==> src/rtl/tick_period_meter.sv <==
// Measures the period of a single-cycle tick stream in clk cycles and offers each
// completed period on a valid/ready port, with lock, timeout and overrun flags.
module tick_period_meter #(
    parameter int W = 8
) (
    input  logic         clk,
    input  logic         reset,
    input  logic         en,
    input  logic         tick,
    input  logic         period_ready,
    output logic [W-1:0] period,
    output logic         period_valid,
    output logic         locked,
    output logic         timeout,
    output logic         overrun
);

    typedef enum logic [1:0] {IDLE, ARMED, MEASURE} state_t;

    // Last counter value before the period would exceed 2^W-1.
    localparam logic [W-1:0] CNT_LAST = {{(W-1){1'b1}}, 1'b0};

    state_t         state_q, state_d;
    logic [W-1:0]   cnt_q, cnt_d;
    logic [W-1:0]   period_q, period_d;
    logic [W-1:0]   prev_q, prev_d;
    logic           have_prev_q, have_prev_d;
    logic           period_valid_q, period_valid_d;
    logic           locked_q, locked_d;
    logic           timeout_q, timeout_d;
    logic           overrun_q, overrun_d;
    logic           result;
    logic [W-1:0]   res_val;

    always_comb begin
        state_d        = state_q;
        cnt_d          = cnt_q;
        period_d       = period_q;
        prev_d         = prev_q;
        have_prev_d    = have_prev_q;
        period_valid_d = period_valid_q;
        locked_d       = locked_q;
        timeout_d      = timeout_q;
        overrun_d      = overrun_q;
        result         = 1'b0;
        res_val        = cnt_q + W'(1);

        if (!en) begin
            // A tick in the cycle en falls is dropped; period/valid keep draining.
            state_d     = IDLE;
            cnt_d       = '0;
            locked_d    = 1'b0;
            timeout_d   = 1'b0;
            overrun_d   = 1'b0;
            have_prev_d = 1'b0;
        end else begin
            case (state_q)
                IDLE: begin
                    state_d = ARMED;
                    cnt_d   = '0;
                end
                ARMED: begin
                    if (tick) begin
                        state_d   = MEASURE;
                        cnt_d     = '0;
                        timeout_d = 1'b0;
                    end
                end
                MEASURE: begin
                    if (tick) begin
                        result    = 1'b1;
                        cnt_d     = '0;
                        timeout_d = 1'b0;
                    end else if (cnt_q == CNT_LAST) begin
                        // Tick lost: next tick re-arms without emitting a result.
                        state_d     = ARMED;
                        cnt_d       = '0;
                        timeout_d   = 1'b1;
                        locked_d    = 1'b0;
                        have_prev_d = 1'b0;
                    end else begin
                        cnt_d = cnt_q + W'(1);
                    end
                end
                default: state_d = IDLE;
            endcase
        end

        if (result) begin
            period_d       = res_val;
            period_valid_d = 1'b1;
            locked_d       = have_prev_q && (res_val == prev_q);
            prev_d         = res_val;
            have_prev_d    = 1'b1;
            if (period_valid_q && !period_ready)
                overrun_d = 1'b1;
        end else if (period_valid_q && period_ready) begin
            period_valid_d = 1'b0;
        end
    end

    always_ff @(posedge clk or posedge reset) begin
        if (reset) begin
            state_q        <= IDLE;
            cnt_q          <= '0;
            period_q       <= '0;
            prev_q         <= '0;
            have_prev_q    <= 1'b0;
            period_valid_q <= 1'b0;
            locked_q       <= 1'b0;
            timeout_q      <= 1'b0;
            overrun_q      <= 1'b0;
        end else begin
            state_q        <= state_d;
            cnt_q          <= cnt_d;
            period_q       <= period_d;
            prev_q         <= prev_d;
            have_prev_q    <= have_prev_d;
            period_valid_q <= period_valid_d;
            locked_q       <= locked_d;
            timeout_q      <= timeout_d;
            overrun_q      <= overrun_d;
        end
    end

    assign period       = period_q;
    assign period_valid = period_valid_q;
    assign locked       = locked_q;
    assign timeout      = timeout_q;
    assign overrun      = overrun_q;

endmodule
==> config.mk <==
export PLATFORM = ihp-sg13g2
export DESIGN_NAME = tick_period_meter
export DESIGN_NICKNAME = d
export VERILOG_FILES = /design/src/rtl/tick_period_meter.sv
export SDC_FILE = /design/constraint.sdc
export NUM_CORES = 1
export LEC_CHECK = 0
export BUFFER_PORTS_ARGS = -buffer_cell sg13g2_buf_2
export CAP_MARGIN = 30
export CORE_AREA = 18 18 86 89
export DETAILED_ROUTE_END_ITERATION = 12
export DIE_AREA = 0 0 104 107
export PLACE_DENSITY = 0.81
export REMOVE_ABC_BUFFERS = 1
export SLEW_MARGIN = 20
export SYNTH_ARGS = -nofsm -noshare
export SYNTH_HDL_FRONTEND = slang
export SYNTH_SLANG_ARGS = --single-unit
==> constraint.sdc <==
create_clock -name clk -period 3.8 [get_ports clk]
set_clock_uncertainty 0.15 [all_clocks]
set_input_delay 0 -clock clk [delete_from_list [all_inputs] [get_ports clk]]
set_output_delay 0 -clock clk [all_outputs]
set_load 0.02 [all_outputs]
==> ihp-sg13g2_excerpts/config.mk <==
# From ihp-sg13g2/config.mk (excerpt)
# The design's config.mk overrides what is set with ?=.
export DONT_USE_CELLS += \
sg13g2_lgcp_1 \
sg13g2_sighold \
sg13g2_slgcp_1 \
sg13g2_dfrbp_2
export CORE_MARGIN ?= 17.5
export PLACE_DENSITY ?= 0.65
export MIN_ROUTING_LAYER    ?= Metal2
export MAX_ROUTING_LAYER    ?= Metal5
==> ihp-sg13g2_excerpts/tech.lef <==
# From ihp-sg13g2/lef/sg13g2_tech.lef (excerpt)
LAYER Metal1
  TYPE ROUTING ;
  DIRECTION HORIZONTAL ;
  PITCH 0.42 ;
  WIDTH 0.16 ;
END Metal1
LAYER Metal2
  TYPE ROUTING ;
  DIRECTION VERTICAL ;
  PITCH 0.48 ;
  WIDTH 0.20 ;
END Metal2
LAYER Metal3
  TYPE ROUTING ;
  DIRECTION HORIZONTAL ;
  PITCH 0.42 ;
  WIDTH 0.20 ;
END Metal3
LAYER Metal4
  TYPE ROUTING ;
  DIRECTION VERTICAL ;
  PITCH 0.48 ;
  WIDTH 0.20 ;
END Metal4
LAYER Metal5
  TYPE ROUTING ;
  DIRECTION HORIZONTAL ;
  PITCH 0.42 ;
  WIDTH 0.20 ;
END Metal5
# From ihp-sg13g2/lef/sg13g2_stdcell.lef (excerpt)
SITE CoreSite
  CLASS CORE ;
  SIZE 0.48 BY 3.78 ;
END CoreSite
==> ihp-sg13g2_excerpts/setRC.tcl <==
# From ihp-sg13g2/setRC.tcl (excerpt)
# Resistance in kohm and capacitance in pF, per um of wire. Final timing uses extracted values instead.
set_layer_rc -layer Metal2 -resistance 2.53519E-03 -capacitance 1.69121E-04
set_layer_rc -layer Metal3 -resistance 1.54329E-03 -capacitance 1.82832E-04
set_layer_rc -layer Metal4 -resistance 6.31424E-04 -capacitance 1.66454E-04
set_layer_rc -layer Metal5 -resistance 6.84051E-04 -capacitance 8.57431E-05
set_wire_rc -signal -resistance 2.07259E-03 -capacitance 1.73072E-04
set_wire_rc -clock -resistance 2.48603E-03 -capacitance 1.44812E-04
==> ihp-sg13g2_excerpts/cells.lib <==
/* Parts of the Liberty data used for synthesis and timing (excerpt, values as in the source). It
   holds, for a selection of cell families, the type with the most total area after synthesis of the
   first run. Some cells of the worst setup path after synthesis of the first run are included. Some
   of that path's arcs have their delay table, with only the index points near the path's slews and
   loads. Of an arc's conditions, only those that set its delay on the path are kept. Further tables
   are examples, with their first few index points only. Other cells, attributes and tables are
   omitted. */
/* ihp-sg13g2/lib/sg13g2_stdcell_typ_1p20V_25C.lib */
library (sg13g2_stdcell_typ_1p20V_25C) {
  delay_model : table_lookup;
  capacitive_load_unit (1,pf);
  leakage_power_unit : "1pW";
  time_unit : "1ns";
  voltage_unit : "1V";
  input_threshold_pct_fall : 50;
  input_threshold_pct_rise : 50;
  nom_temperature : 25;
  nom_voltage : 1.2;
  output_threshold_pct_fall : 50;
  output_threshold_pct_rise : 50;
  slew_lower_threshold_pct_fall : 20;
  slew_lower_threshold_pct_rise : 20;
  slew_upper_threshold_pct_fall : 80;
  slew_upper_threshold_pct_rise : 80;
  operating_conditions (sg13g2_stdcell_typ_1p20V_25C) {
    process : 1;
    temperature : 25;
    voltage : 1.2;
  }
  lu_table_template (TIMING_DELAY_7x7ds1) {
    variable_1 : input_net_transition;
    variable_2 : total_output_net_capacitance;
  }
  power_lut_template (passive_POWER_7x1ds1) {
    variable_1 : input_transition_time;
  }
  cell (sg13g2_a21o_1) {
    area : 12.7008;
    pin (X) {
      direction : "output";
      function : "((A1*A2)+B1)";
      timing () {
        related_pin : "A2";
        timing_sense : positive_unate;
        timing_type : combinational;
        when : "!B1";
        cell_fall (TIMING_DELAY_7x7ds1) {
          index_1 ("0.0186, 0.0966");
          index_2 ("0.001, 0.0234");
          values ( \
            "0.100553, 0.165033", \
            "0.131804, 0.196942" \
          );
        }
      }
    }
    pin (A1) {
      direction : "input";
      capacitance : 0.00271758;
    }
    pin (A2) {
      direction : "input";
      capacitance : 0.00280734;
    }
    pin (B1) {
      direction : "input";
      capacitance : 0.00263163;
    }
  }
  cell (sg13g2_buf_8) {
    area : 23.5872;
    cell_leakage_power : 692.69;
    pin (X) {
      direction : "output";
      function : "A";
      timing () {
        related_pin : "A";
        timing_sense : positive_unate;
        timing_type : combinational;
        cell_rise (TIMING_DELAY_7x7ds1) {
          index_1 ("0.0186, 0.0966, 0.174");
          index_2 ("0.001, 0.1872, 0.312");
          values ( \
            "0.0558704, 0.128711, 0.172578", \
            "0.0936785, 0.167695, 0.211413", \
            "0.118276, 0.194256, 0.23788" \
          );
        }
      }
    }
    pin (A) {
      direction : "input";
      capacitance : 0.00856578;
    }
  }
  cell (sg13g2_dfrbpq_1) {
    area : 48.9888;
    cell_leakage_power : 510.516;
    pin (Q) {
      direction : "output";
      function : "IQ";
      timing () {
        related_pin : "CLK";
        timing_sense : non_unate;
        timing_type : rising_edge;
        cell_rise (TIMING_DELAY_7x7ds1) {
          index_1 ("0.0186, 0.0966");
          index_2 ("0.0234, 0.039");
          values ( \
            "0.221556, 0.264872", \
            "0.259702, 0.303134" \
          );
        }
      }
    }
    pin (CLK) {
      direction : "input";
      capacitance : 0.00276968;
      internal_power () {
        rise_power (passive_POWER_7x1ds1) {
          index_1 ("0.0186, 0.0966");
          values ( \
            "0.0110468, 0.0106605" \
          );
        }
      }
    }
    pin (D) {
      direction : "input";
      capacitance : 0.00141962;
    }
    pin (RESET_B) {
      direction : "input";
      capacitance : 0.00508666;
    }
    ff (IQ,IQN) {
      clear : "RESET_B'";
      clocked_on : "CLK";
      next_state : "D";
    }
  }
  cell (sg13g2_nand2_1) {
    area : 7.2576;
    cell_leakage_power : 81.2456;
    pin (Y) {
      direction : "output";
      function : "!(A*B)";
    }
    pin (A) {
      direction : "input";
      capacitance : 0.00288593;
    }
    pin (B) {
      direction : "input";
      capacitance : 0.00297812;
    }
  }
  cell (sg13g2_nor2b_1) {
    area : 9.072;
    pin (Y) {
      direction : "output";
      function : "!(A+!B_N)";
      timing () {
        related_pin : "B_N";
        timing_sense : positive_unate;
        timing_type : combinational;
        cell_rise (TIMING_DELAY_7x7ds1) {
          index_1 ("0.0186, 0.0966, 0.174, 0.3294");
          index_2 ("0.001, 0.0234, 0.039");
          values ( \
            "0.0718906, 0.203199, 0.292994", \
            "0.105429, 0.236985, 0.327056", \
            "0.126989, 0.258726, 0.348764", \
            "0.15766, 0.290193, 0.380441" \
          );
        }
      }
    }
    pin (A) {
      direction : "input";
      capacitance : 0.00292348;
    }
    pin (B_N) {
      direction : "input";
      capacitance : 0.00226593;
    }
  }
  cell (sg13g2_o21ai_1) {
    area : 9.072;
    cell_leakage_power : 126.64;
    pin (Y) {
      direction : "output";
      function : "!((A1+A2)*B1)";
      timing () {
        related_pin : "A1";
        timing_sense : negative_unate;
        timing_type : combinational;
        cell_fall (TIMING_DELAY_7x7ds1) {
          index_1 ("0.0186, 0.0966");
          index_2 ("0.001, 0.0234, 0.039");
          values ( \
            "0.0463427, 0.141384, 0.206096", \
            "0.0732122, 0.176555, 0.241735" \
          );
        }
      }
    }
    pin (A1) {
      direction : "input";
      capacitance : 0.00337155;
    }
    pin (A2) {
      direction : "input";
      capacitance : 0.0033406;
    }
    pin (B1) {
      direction : "input";
      capacitance : 0.00320963;
    }
  }
  cell (sg13g2_or3_1) {
    area : 12.7008;
    pin (X) {
      direction : "output";
      function : "(A+B+C)";
      timing () {
        related_pin : "B";
        timing_sense : positive_unate;
        timing_type : combinational;
        cell_rise (TIMING_DELAY_7x7ds1) {
          index_1 ("0.0186, 0.0966");
          index_2 ("0.001, 0.0234, 0.039");
          values ( \
            "0.0619402, 0.128653, 0.172164", \
            "0.100845, 0.168181, 0.211721" \
          );
        }
      }
    }
    pin (A) {
      direction : "input";
      capacitance : 0.00259423;
    }
    pin (B) {
      direction : "input";
      capacitance : 0.00252763;
    }
    pin (C) {
      direction : "input";
      capacitance : 0.00240308;
    }
  }
}
======== Yosys cells after proc, flatten, opt, wreduce, memory -nomap -nowiden ========
Index checks and enable logic that the tools add are counted.
W data, S select, Z words.
storage, ports and cells
  bits of input ports ..................... 5
  output and inout port bits .............. 12
  flip-flop bits (word level) ............. 23
  word-level logic and storage cells ...... 61
cells by class
  equal/unequal tests ..................... 13
  $add $sub $neg .......................... 1
  muxes and demuxes ....................... 29
  reduce and logical (&&, ||, !) cells .... 10
operators with widths
  cell                   count
  $mux W8                4
  $pmux W8 S3            1
  $mux W1                18
  $ne A3 B1 Y1 const B   3
  $ne A3 B3 Y1 const B   3
  $reduce_and A3 Y1      3
  $add A8 B1 Y8 const B  1
  $eq A8 B8 Y1           1
  $eq A8 B8 Y1 const B   1
  $mux W2                4
  $pmux W2 S3            1
  $ne A4 B1 Y1 const B   1
  $ne A4 B4 Y1 const B   1
  $logic_and A1 B1 Y1    3
  $ne A3 B2 Y1 const B   1
  $eq A2 B1 Y1 const B   1
  $eq A2 B2 Y1 const B   1
  $logic_not A2 Y1       1
  $pmux W1 S2            1
  $reduce_and A2 Y1      1
  $reduce_bool A2 Y1     1
  $logic_not A1 Y1       1

======== Logic depth before layout (Yosys ltp) ========
Gate-level depths: netlist of the first run.
  word-level depth ........................ 6
  gate-level depth with buffers ........... 8
  gate-level depth less buffers ........... 5

======== Worst setup path after synthesis of the first run ========
Ideal clock, no wire load.
  kind .................................... register -> register
  start ................................... reg cnt_q[1]
  end ..................................... reg cnt_q[7]
  buffers on the path ..................... 2
  cell stages (with the launch flop) ...... 8
  period minus slack after synthesis ...... 1.267 ns
  slack ................................... 2.533 ns
  setup time .............................. 0.119 ns
  data required time ...................... 3.531 ns
  arrival time ............................ 0.998 ns
  cells stage by stage .................... dfrbpq_1 > nor2b_1 > and4_2 > buf_8 > or3_1 > buf_8 > o21ai_1 > a21o_1
on the way
  longest elaborated chain between the ends .. 5
  elaborated cells between the ends (all ways) .. 6
  those cells by class .................... add/sub: 1; eq/ne: 1; mux: 4
RTL lines
  item                                                  RTL line  source
  start: declaration                                    24        logic [W-1:0] cnt_q, cnt_d;
  start signal: assignment                              115       cnt_q <= cnt_d;
  $add A8 B1 Y8 / $eq A8 B8 Y1 (equally long branches)  82, 74
  $mux W8 (*)                                           74        end else if (cnt_q == CNT_LAST) begin
  $mux W8 (*)                                           70        if (tick) begin
  $pmux W8 S3 (*)                                       57        case (state_q)
  $mux W8 (*)                                           48        if (!en) begin
Every way passes the cells marked *; elsewhere a longest branch is shown, timed or not.
A chain may end at the register's enable or synchronous reset.

======== Worst setup path in the final report of the first run ========
  start ................................... reg state_q[1]
  end ..................................... reg overrun_q, in the netlist overrun
on the way
  longest elaborated chain between the ends .. 4
RTL lines
  item                      RTL line  source
  start: declaration        23        state_t state_q, state_d;
  start signal: assignment  114       state_q <= state_d;
  $eq A2 B2 Y1              57
  $mux W1                   57
  $mux W1                   48
  $mux W1                   89        if (result) begin
  via overrun_d             31        logic overrun_q, overrun_d;
  end signal: assignment    122       overrun_q <= overrun_d;
  end: declaration          31
The timed path passes the listed nets, and every way through them passes these cells.

======== The excerpt's cells in the synthesized netlist of the first run ========
cells by type
  cell              count  area of all instances (um^2)
  dfrbpq_1          23     1126.7
  o21ai_1           21     190.5
  nand2_1           21     152.4
  buf_8             6      141.5
  a21o_1            9      114.3
  nor2b_1           8      72.6
  or3_1             1      12.7
  other types (21)  82     847.1
  total             171    2657.9

======== Slew, load and delay along the worst setup path after synthesis of the first run ========
Ideal clock, no wire load.
start of the path
  kind .................................... register -> register
  clock arrival at the launching flip-flop .. 0.0000 ns
arcs
  cell      arc       transitions   slew at the input (ns)  load (pF)  arc delay (ns)  arrival at the output (ns)
  dfrbpq_1  CLK -> Q  rise -> rise  0.0000                  0.0251     0.2172          0.2172
  nor2b_1   B_N -> Y  rise -> rise  0.1100                  0.0090     0.1561          0.3733
  and4_2    D -> X    rise -> rise  0.0931                  0.0087     0.2120          0.5853
  buf_8     A -> X    rise -> rise  0.0538                  0.0208     0.0807          0.6660
  or3_1     B -> X    rise -> rise  0.0255                  0.0087     0.0884          0.7544
  buf_8     A -> X    rise -> rise  0.0472                  0.0217     0.0779          0.8323
  o21ai_1   A1 -> Y   rise -> fall  0.0256                  0.0028     0.0563          0.8886
  a21o_1    A2 -> X   fall -> fall  0.0377                  0.0014     0.1094          0.9981
end of the path
  arrival time ............................ 0.9981 ns
  data required time ...................... 3.5310 ns
  slack ................................... 2.5330 ns

==> run_results.csv, run 1 <==
group,metric,value,unit
setup_path,r2r_slack,2.17,ns
clocking,postCtsSetupBuffers,0,
place,dp_hpwl,3480,um
sta,drv_fanout,0,
die,fp-row-count,18,
yosys,yosys_most_used_dff,"dfrbpq_1",
clocking,clock_path_buffers,2,
finish,fin_cells,199,
power_and_ir_drop,leakagePower,124,nW
place,port-buffer-count,16,
setup_path,cpPeakStageDelay,0.54,ns
power_and_ir_drop,ir_worst_vdd,1180,uV
sta,rsz0062_at_grt,"false",
global_route,track_usage,0.0642,
setup_path,crit_end,"overrun",
sta,fmax,613,MHz
place,dp_cells,188,
yosys,yosys_warnings,1,
clocking,cts.sink_count,23,
yosys,syn_area,2660,um2
drt,firstDrtPassIters,4,
setup_path,crit_type,"reg -> reg",
die,core,4600,um2
global_route,grt_max_degree,9,
setup_path,timing.critical_path.arrival,1.54,ns
drt,routed_wl,4560,um
setup_path,r2r-end,"overrun",
finish,regArea,1130,um2
sta,drv_slew,0,
sta,fin_crit_sh,0.430,
drt,drt_iter0_markers,111,
global_route,antenna_found_initial,0,
clocking,cts_buffers,5,
setup_path,r2r-start,"state_q[1]",
setup_path,slowest_stage,"dlygate4sd3_1",
finish,fin_nets,205,
drt,drc_errors,0,
sta,setup_violations,0,
sta,finalHoldViolCount,0,
yosys,ys_seq_area_frac,0.424,
drt,post_drt_wl_per_cell,22.9,um
yosys,ys_seq_elements,23,
sta,worstMarginPinSlew,0.260,ns
drt,avgViaCountPerCell,6.56,
yosys,ys_types,28,
die,taps,0,
place,gp_congestion,0.467,
yosys,yosys.area_share.simple,0.255,
setup_path,crit_path_end_kind,"register",
setup_path,crit_required,3.71,ns
yosys,synth_mux_area_frac,0.0205,
sta,tns,0,ns
sta,min_period,1.63,ns
finish,num-fill-cells,244,
finish,diodes,0,
clocking,cts_root_buf,"buf_2",
global_route,grt_pass1_vias,1265,
power_and_ir_drop,power_density,162,nW/um2
die,initial_core_util,0.577,
setup_path,path_cells,"nor2b_1 > nand3_1 > dlygate4sd3_1 > o21ai_1",
finish,area_growth,6.62,%
clocking,cts.clk_slew.worst_paths,0.07,ns
die,die-area,11100,um2
yosys,netlist_instances,171,
yosys,synth.avg_cell_area,15.5,um2
finish,drive_gt1_frac,0.121,
die,io_pins,17,
die,die_x,104,um
drt,ant_nets,0,
sta,max-slew-margin-rel,0.896,
clocking,htree_num_levels,2,
global_route,grt_overflow,0,
yosys,synth_compound_area_frac,0.156,
clocking,clkLatencyLatePin,0.19,ns
flow_run,cap_violations,0,
outcome,status,"finished clean",
finish,multi_input_area,1290,um2
clocking,cts_resized,0,
setup_path,r2r_cells,4,
setup_path,critPathMaxFanout,6,
yosys,synth_xor_area_frac,0.0546,
yosys,synth_comb_area_leader,"simple AND/OR/NAND/NOR gates",
setup_path,critPathLaunch,"state_q[1]",
clocking,cts_tree,"done",
hold_path,hold_class,"reg -> reg",
hold_path,whs_path_depth,2,
die,die_h,107,um
drt,vias,1305,
setup_path,startpoint_type,"register",
global_route,grt_pass1_wl,7840,um
## cells in the final DEF (no fill, tap or decap), types with 5 or more instances in the layout
cell | synthesis | routed
xor2_1 | 6 | 6
inv_1 | 11 | 12
nor2_1 | 5 | 5
nor2b_1 | 8 | 8
dlygate4sd3_1 | 0 | 5
nand2b_1 | 6 | 6
nand4_1 | 6 | 6
buf_2 | 2 | 21
nor3_1 | 6 | 6
and2_1 | 6 | 6
a22oi_1 | 5 | 5
nand2_1 | 21 | 21
a21o_1 | 9 | 9
buf_1 | 1 | 11
o21ai_1 | 21 | 21
dfrbpq_1 | 23 | 23
a21oi_1 | 6 | 6
## area by class of cell
cell class | count | area share
multi-input combinational | 127 | 0.455
sequential | 23 | 0.398
timing repair buffer | 32 | 0.108
inverter | 11 | 0.0211
clock buffer | 5 | 0.0160
clock inverter | 1 | 0.00192
## metrics by stage
stage          setup slack, ns   util  cell area, um2  power [mW]  hold slack (ns)
2_1_floorplan             2.35      -            2480       0.372          -0.0635
3_3_place_gp              2.37  0.587            2700       0.386           0.0732
3_5_place_dp              2.35  0.587            2700       0.387           0.0647
4_1_cts                   2.19  0.615            2830       0.461            0.166
5_1_grt                   2.05  0.615            2830       0.476            0.190
6_report                  2.17  0.615            2830       0.458            0.166
## registers in the layout, summed over array words and instances (netlist names)
| register | count |
|---|---|
| cnt_q | 8 |
| prev_q | 8 |
| state_q | 2 |
| have_prev_q | 1 |
| locked | 1 |
| overrun | 1 |
| period_valid | 1 |
| timeout | 1 |
## worst max-delay path: cells and delay by family (launching register included)
family          cells  cell delay (ns)
buf+inv             1             0.54
simple gates        2             0.47
flops               1             0.21
compound gates      1             0.13
## cell usage after synthesis (2+ instances only)
library cell	instances	area, um2
xnor2_1	4	58.1
a21o_1	9	114
nand3_1	4	36.3
nor2_1	5	36.3
inv_1	11	59.9
a21oi_1	6	54.4
and3_1	2	25.4
nor4_1	4	43.5
nand4_1	6	65.3
nand2b_1	6	54.4
buf_8	6	142
nor3_1	6	54.4
a22oi_1	5	54.2
nor2b_1	8	72.6
buf_2	2	18.1
mux2_1	3	54.4
and2_1	6	54.4
xor2_1	6	87.1
o21ai_1	21	191
nand2_1	21	152
dfrbpq_1	23	1130
## layer usage
layer / GRT usage / wire length [um] / part of all wire / vias up
Metal1: - / - / - / 669
Metal2: 0.179 / 2390 / 0.52 / 576
Metal3: 0.0902 / 1810 / 0.40 / 56
Metal4: 0.00137 / 336 / 0.074 / 4
Metal5: 0 / 28 / 0.0061 / -
## cell families after synthesis
group / Yosys count
xor+xnor: 10
simple gates: 73
compound gates: 41
mux: 3
buf+inv: 21
flops: 23
## report_power, final
part	switching, mW	internal [mW]
Sequential	0.00599	0.337
Combinational	0.0222	0.0182
Clock	0.0474	0.0271
Total	0.0756	0.383
## how the worst min path moves through the flow
| stage | startpoint | end | slack (ns) |
|---|---|---|---|
| final | prev_q[0] | prev_q[0] | 0.17 |
| after floorplan | en | timeout | -0.06 |
| after CTS | overrun | overrun | 0.17 |
| after global placement | period_ready | period_valid | 0.07 |
| after global routing | overrun | overrun | 0.19 |
| after detailed placement | period_ready | period_valid | 0.06 |
## timing repair
| action | in CTS | in global routing |
|---|---|---|
| endpoints found under the setup margin | 0 | 0 |
| hold buffers | 5 | 0 |
| hold endpoints to repair | 11 | 0 |
(Power assumes the default switching activity.)
==> inputs of run 2 (changes only) <==
--- a/config.mk
+++ b/config.mk
@@ -7,10 +7,10 @@
 export LEC_CHECK = 0
 export BUFFER_PORTS_ARGS = -buffer_cell sg13g2_buf_2
 export CAP_MARGIN = 30
-export CORE_AREA = 18 18 86 89
+export CORE_AREA = 18 18 87 90
 export DETAILED_ROUTE_END_ITERATION = 12
-export DIE_AREA = 0 0 104 107
-export PLACE_DENSITY = 0.81
+export DIE_AREA = 0 0 105 108
+export PLACE_DENSITY = 0.79
 export REMOVE_ABC_BUFFERS = 1
 export SLEW_MARGIN = 20
 export SYNTH_ARGS = -nofsm -noshare
==> constraint.sdc (replaced) <==
create_clock -name clk -period 1.69 [get_ports clk]
set_clock_uncertainty 0.15 [all_clocks]
set_input_delay 0 -clock clk [delete_from_list [all_inputs] [get_ports clk]]
set_output_delay 0 -clock clk [all_outputs]
set_load 0.02 [all_outputs]
==> run 2 against run 1 <==
Effect of this change: sequential share of layout area is 0.13 points higher; die area increased by 1.9%; cell count did not move; combinational power up 120%; via count rose by 1.2%; critical path depth up 2; routed wire length decreased by 0.33%; sequential cell count unchanged; register-to-register slack worse by 2.0 ns; largest power group unchanged; highest routed layer is now Metal4.
==> run_results.csv, run 2 (synthesis results as in run 1) <==
group,metric,value,unit
outcome,status,"finished clean",
sta,drv_fanout,0,
power_and_ir_drop,switching_share,0.176,
clocking,clock_path_buffers,2,
drt,routed_wl,4550,um
sta,hold_slack,0.160,ns
flow_run,cap_violations,0,
power_and_ir_drop,seqPwrFrac,0.741,
sta,tns,0,ns
global_route,grt_overflow,0,
place,placedInstanceArea,2710,um2
power_and_ir_drop,power.internal,0.859,mW
drt,avgViaCountPerCell,6.64,
sta,fmax,650,MHz
finish,layout_common_cells,"dfrbpq_1, nand2_1, o21ai_1, buf_2",
die,die_h,108,um
global_route,track_usage,0.0603,
finish,design_area,2830,um2
place,gp_congestion,0.471,
die,die_x,105,um
die,core,4670,um2
power_and_ir_drop,leakagePower,127,nW
setup_path,crit_path_end_kind,"register",
sta,max-slew-margin-rel,0.850,
finish,drive_gt1_frac,0.121,
place,port-buffer-count,16,
sta,setup_violations,0,
place,dp_cells,189,
power_and_ir_drop,pwr-share-comb,0.086,
finish,final_common_cell,"dfrbpq_1",
power_and_ir_drop,ir_worst_vdd,1960,uV
global_route,grt_pass1_vias,1273,
setup_path,critPathMaxFanout,5,
drt,vias,1321,
clocking,clkLatencyLatePin,0.21,ns
clocking,cts_tree,"done",
sta,setup_slack,0.151,ns
sta,drv_slew,0,
finish,fin_cells,199,
global_route,antenna_found_initial,0,
drt,drt_iter0_markers,105,
clocking,cts_root_buf,"buf_2",
die,fp-row-count,18,
place,dp_hpwl,3440,um
die,die-area,11300,um2
setup_path,crit_type,"reg -> reg",
sta,rsz0062_at_grt,"false",
sta,finalHoldViolCount,0,
finish,diodes,0,
drt,dr_wl_metal4,211,um
global_route,grt_pass1_wl,7740,um
drt,firstDrtPassIters,4,
finish,area_growth,6.28,%
global_route,grt_max_degree,9,
setup_path,timing.critical_path.arrival,1.47,ns
die,taps,0,
clocking,cts.clk_slew.worst_paths,0.08,ns
power_and_ir_drop,switchingPower,0.183,mW
setup_path,startpoint_type,"register",
die,initial_core_util,0.569,
clocking,cts_resized,0,
clocking,postCtsSetupBuffers,0,
drt,drc_errors,0,
finish,reg_top3,"cnt_q (8), prev_q (8), state_q (2)",
drt,wl_metal2,2470,um
setup_path,crit_required,1.62,ns
sta,min_period,1.54,ns
place,place_ws,0.185,ns
clocking,cts_buffers,5,
power_and_ir_drop,p_clk_frac,0.173,
sta,worstMarginPinSlew,0.375,ns
drt,post_drt_wl_per_cell,22.8,um
drt,ant_nets,0,
drt,metal3WireLength,1870,um
power_and_ir_drop,power_density,369,nW/um2
clocking,cts.sink_count,23,
sta,fin_crit_sh,0.911,
clocking,htree_num_levels,2,
finish,fin_nets,205,
hold_path,hold_class,"reg -> reg",
die,io_pins,17,
[run 2: final timing paths]
kind	from	end	slack (ns)	cells past startpoint
max	cnt_q[0]	locked	0.15	6
min	overrun	overrun	0.16	2
max reg2reg	cnt_q[0]	locked	0.15	6
min reg2reg	overrun	overrun	0.16	2
max in group asynchronous	reset	state_q[0]	0.61	5
min in group asynchronous	reset	prev_q[7]	0.34	3
[run 2: worst max-delay path, stage by stage (launching register included)]
cell	delay, ns
dfrbpq_1	0.23
buf_1	0.16
nand4_1	0.35
o21ai_1	0.10
and4_1	0.18
nand4_1	0.13
o21ai_1	0.12
[run 2: cell type report]
type / instances / area (um2)
Fill cell: 253 / 1850
Clock buffer: 5 / 45.4
Multi-Input combinational cell: 127 / 1290
Sequential cell: 23 / 1130
Clock inverter: 1 / 5.44
Timing Repair Buffer: 32 / 298
Inverter: 11 / 59.9
[run 2: timing repair]
item                                    4_1_cts  5_1_grt
endpoints found under the hold margin        12        0
hold buffers                                  4        0
endpoints found under the setup margin        0        0
[run 2: power groups by stage]
stage	clock, mW	combinational (mW)	sequential, mW
final	0.180	0.0895	0.772
after global routing	0.206	0.0989	0.772
after CTS	0.182	0.0903	0.772
after detailed placement	0	0.0847	0.787
after global placement	0	0.0819	0.786
after floorplan	0	0.0415	0.794
[run 2: through the flow]
step / util / total power, mW
3_5_place_dp: 0.580 / 0.872
2_1_floorplan: - / 0.836
4_1_cts: 0.605 / 1.04
5_1_grt: 0.605 / 1.08
6_report: 0.605 / 1.04
3_3_place_gp: 0.580 / 0.868
[run 2: metal layers]
layer | GRT usage | vias to the layer above | part of all wire
Metal1 | - | 664 | -
Metal2 | 0.160 | 612 | 0.54
Metal3 | 0.0885 | 45 | 0.41
Metal4 | 0 | 0 | 0.046
Metal5 | 0 | - | 0
==> inputs of run 3 (changes only) <==
--- a/config.mk
+++ b/config.mk
@@ -7,10 +7,10 @@
 export LEC_CHECK = 0
 export BUFFER_PORTS_ARGS = -buffer_cell sg13g2_buf_2
 export CAP_MARGIN = 30
-export CORE_AREA = 18 18 87 90
+export CORE_AREA = 18 18 90 93
 export DETAILED_ROUTE_END_ITERATION = 12
-export DIE_AREA = 0 0 105 108
-export PLACE_DENSITY = 0.79
+export DIE_AREA = 0 0 108 111
+export PLACE_DENSITY = 0.76
 export REMOVE_ABC_BUFFERS = 1
 export SLEW_MARGIN = 20
 export SYNTH_ARGS = -nofsm -noshare
==> constraint.sdc (replaced) <==
create_clock -name clk -period 1.26 [get_ports clk]
set_clock_uncertainty 0.15 [all_clocks]
set_input_delay 0 -clock clk [delete_from_list [all_inputs] [get_ports clk]]
set_output_delay 0 -clock clk [all_outputs]
set_load 0.02 [all_outputs]
==> run 3 against run 2 <==
Effect of this change: utilization shrank 1.8 points; routed wire length grew 12%; clock power grew 67%; via count grew 5.5%; sequential cell count is the same; critical endpoint unchanged; sequential power grew 35%; setup slack lost 0.13 ns; fmax grew 24%; hold slack lost 0.14 ns; final area grew 6.7%; global-route usage shrank 0.14 points.
==> run_results.csv, run 3 (synthesis results as in run 1) <==
group,metric,value,unit
finish,layout_common_cells,"buf_2, o21ai_1, nand2_1, buf_1, dfrbpq_1",
drt,drc_errors,0,
finish,multi_input_area,1330,um2
power_and_ir_drop,leakagePower,150,nW
sta,hold_slack,0.0227,ns
die,core,5140,um2
place,gp_congestion,0.468,
drt,routed_wl,5080,um
sta,fmax,808,MHz
drt,firstDrtPassIters,4,
finish,fin_cells,211,
sta,max-slew-margin-rel,0.908,
power_and_ir_drop,seqPwrFrac,0.710,
outcome,status,"finished clean",
sta,fin_crit_sh,0.982,
sta,drv_fanout,0,
flow_run,cap_violations,0,
power_and_ir_drop,ir_worst_vdd,3890,uV
setup_path,crit_type,"reg -> reg",
global_route,grt_pass1_wl,7910,um
power_and_ir_drop,switchingPower,0.241,mW
place,port-buffer-count,16,
drt,drt_iter0_markers,166,
finish,diodes,0,
global_route,grt_pass1_vias,1267,
die,taps,0,
drt,vias,1393,
setup_path,crit_required,1.17,ns
power_and_ir_drop,power,1.47,mW
sta,worstMarginPinSlew,0.230,ns
finish,final_common_cell,"buf_2",
finish,regArea,1140,um2
power_and_ir_drop,pwr-share-comb,0.086,
sta,tns,0,ns
finish,reg_top3,"cnt_q (8), prev_q (8), state_q (2)",
clocking,htree_num_levels,2,
finish,final_util,0.587,
drt,post_drt_wl_per_cell,24.1,um
clocking,cts_buffers,5,
setup_path,startpoint_type,"register",
power_and_ir_drop,switching_share,0.164,
setup_path,crit_path_end_kind,"register",
finish,num-fill-cells,269,
finish,fin_nets,217,
clocking,cts_root_buf,"buf_4",
place,dp_cells,200,
clocking,clock_path_buffers,2,
clocking,cts_tree,"done",
sta,min_period,1.24,ns
clocking,clkLatencyLatePin,0.19,ns
setup_path,timing.critical_path.arrival,1.15,ns
die,die-area,12000,um2
global_route,grt_max_degree,9,
global_route,track_usage,0.0589,
die,die_x,108,um
finish,area_growth,13.4,%
sta,drv_slew,0,
place,dp_hpwl,3920,um
hold_path,hold_class,"in -> async",
power_and_ir_drop,power.internal,1.23,mW
sta,finalHoldViolCount,0,
die,fp-row-count,19,
global_route,antenna_found_initial,0,
power_and_ir_drop,p_clk_frac,0.204,
die,initial_core_util,0.517,
sta,setup_violations,0,
clocking,cts.sink_count,23,
power_and_ir_drop,power_density,487,nW/um2
drt,avgViaCountPerCell,6.60,
setup_path,critPathMaxFanout,4,
finish,drive_gt1_frac,0.232,
clocking,cts.clk_slew.worst_paths,0.04,ns
die,io_pins,17,
die,die_h,111,um
drt,ant_nets,0,
global_route,grt_overflow,0,
run 3: power groups by stage:
stage               Combinational [mW]  Clock [mW]  Sequential [mW]
global route                     0.137       0.339             1.05
detailed placement               0.119           0             1.05
global placement                 0.114           0             1.05
CTS                              0.125       0.310             1.04
floorplan                       0.0556           0             1.07
finish                           0.126       0.300             1.04
run 3: timing repair:
item | in CTS | in global routing
pin swaps | 0 | 4
endpoints found under the setup margin | 5 | 17
endpoints found under the hold margin | 7 | 0
setup buffers | 0 | 2
hold buffers | 3 | 0
resized for setup | 4 | 19
run 3: cell type report:
type                       instances  area share
inverter                          11      0.0199
timing repair buffer              44       0.134
multi-input combinational        127       0.442
sequential                        23       0.379
clock buffer                       5      0.0241
clock inverter                     1     0.00181
run 3: layer usage:
metal | routed length, um | vias up | global-route usage
Metal4 | 482 | 0 | 0.00695
Metal2 | 2680 | 623 | 0.167
Metal1 | - | 692 | -
Metal5 | 0 | - | 0
Metal3 | 1930 | 78 | 0.0766
run 3: worst max-delay path: stages, from the launching register on:
cell and delay [ns]:
dfrbpq_2 0.22, xnor2_1 0.16, buf_2 0.15, nand4_1 0.15
a21oi_1 0.13, nor4_2 0.07, o21ai_1 0.09
run 3: worst paths after layout:
kind | from | end | slack (ns) | cells past startpoint
max in group asynchronous | reset | have_prev_q | 0.64 | 3
min | reset | prev_q[7] | 0.02 | 2
min in group clk | overrun | overrun | 0.15 | 2
min reg2reg | overrun | overrun | 0.15 | 2
max | cnt_q[7] | locked | 0.02 | 6
max reg2reg | cnt_q[7] | locked | 0.02 | 6
run 3: through the flow:
stage	instance area, um2	worst slack [ns]
after floorplan	2480	-0.192
after global placement	2810	0.0104
after detailed placement	2810	-0.0450
after CTS	2940	0.0162
after global routing	3020	-0.0614
final	3020	0.0226
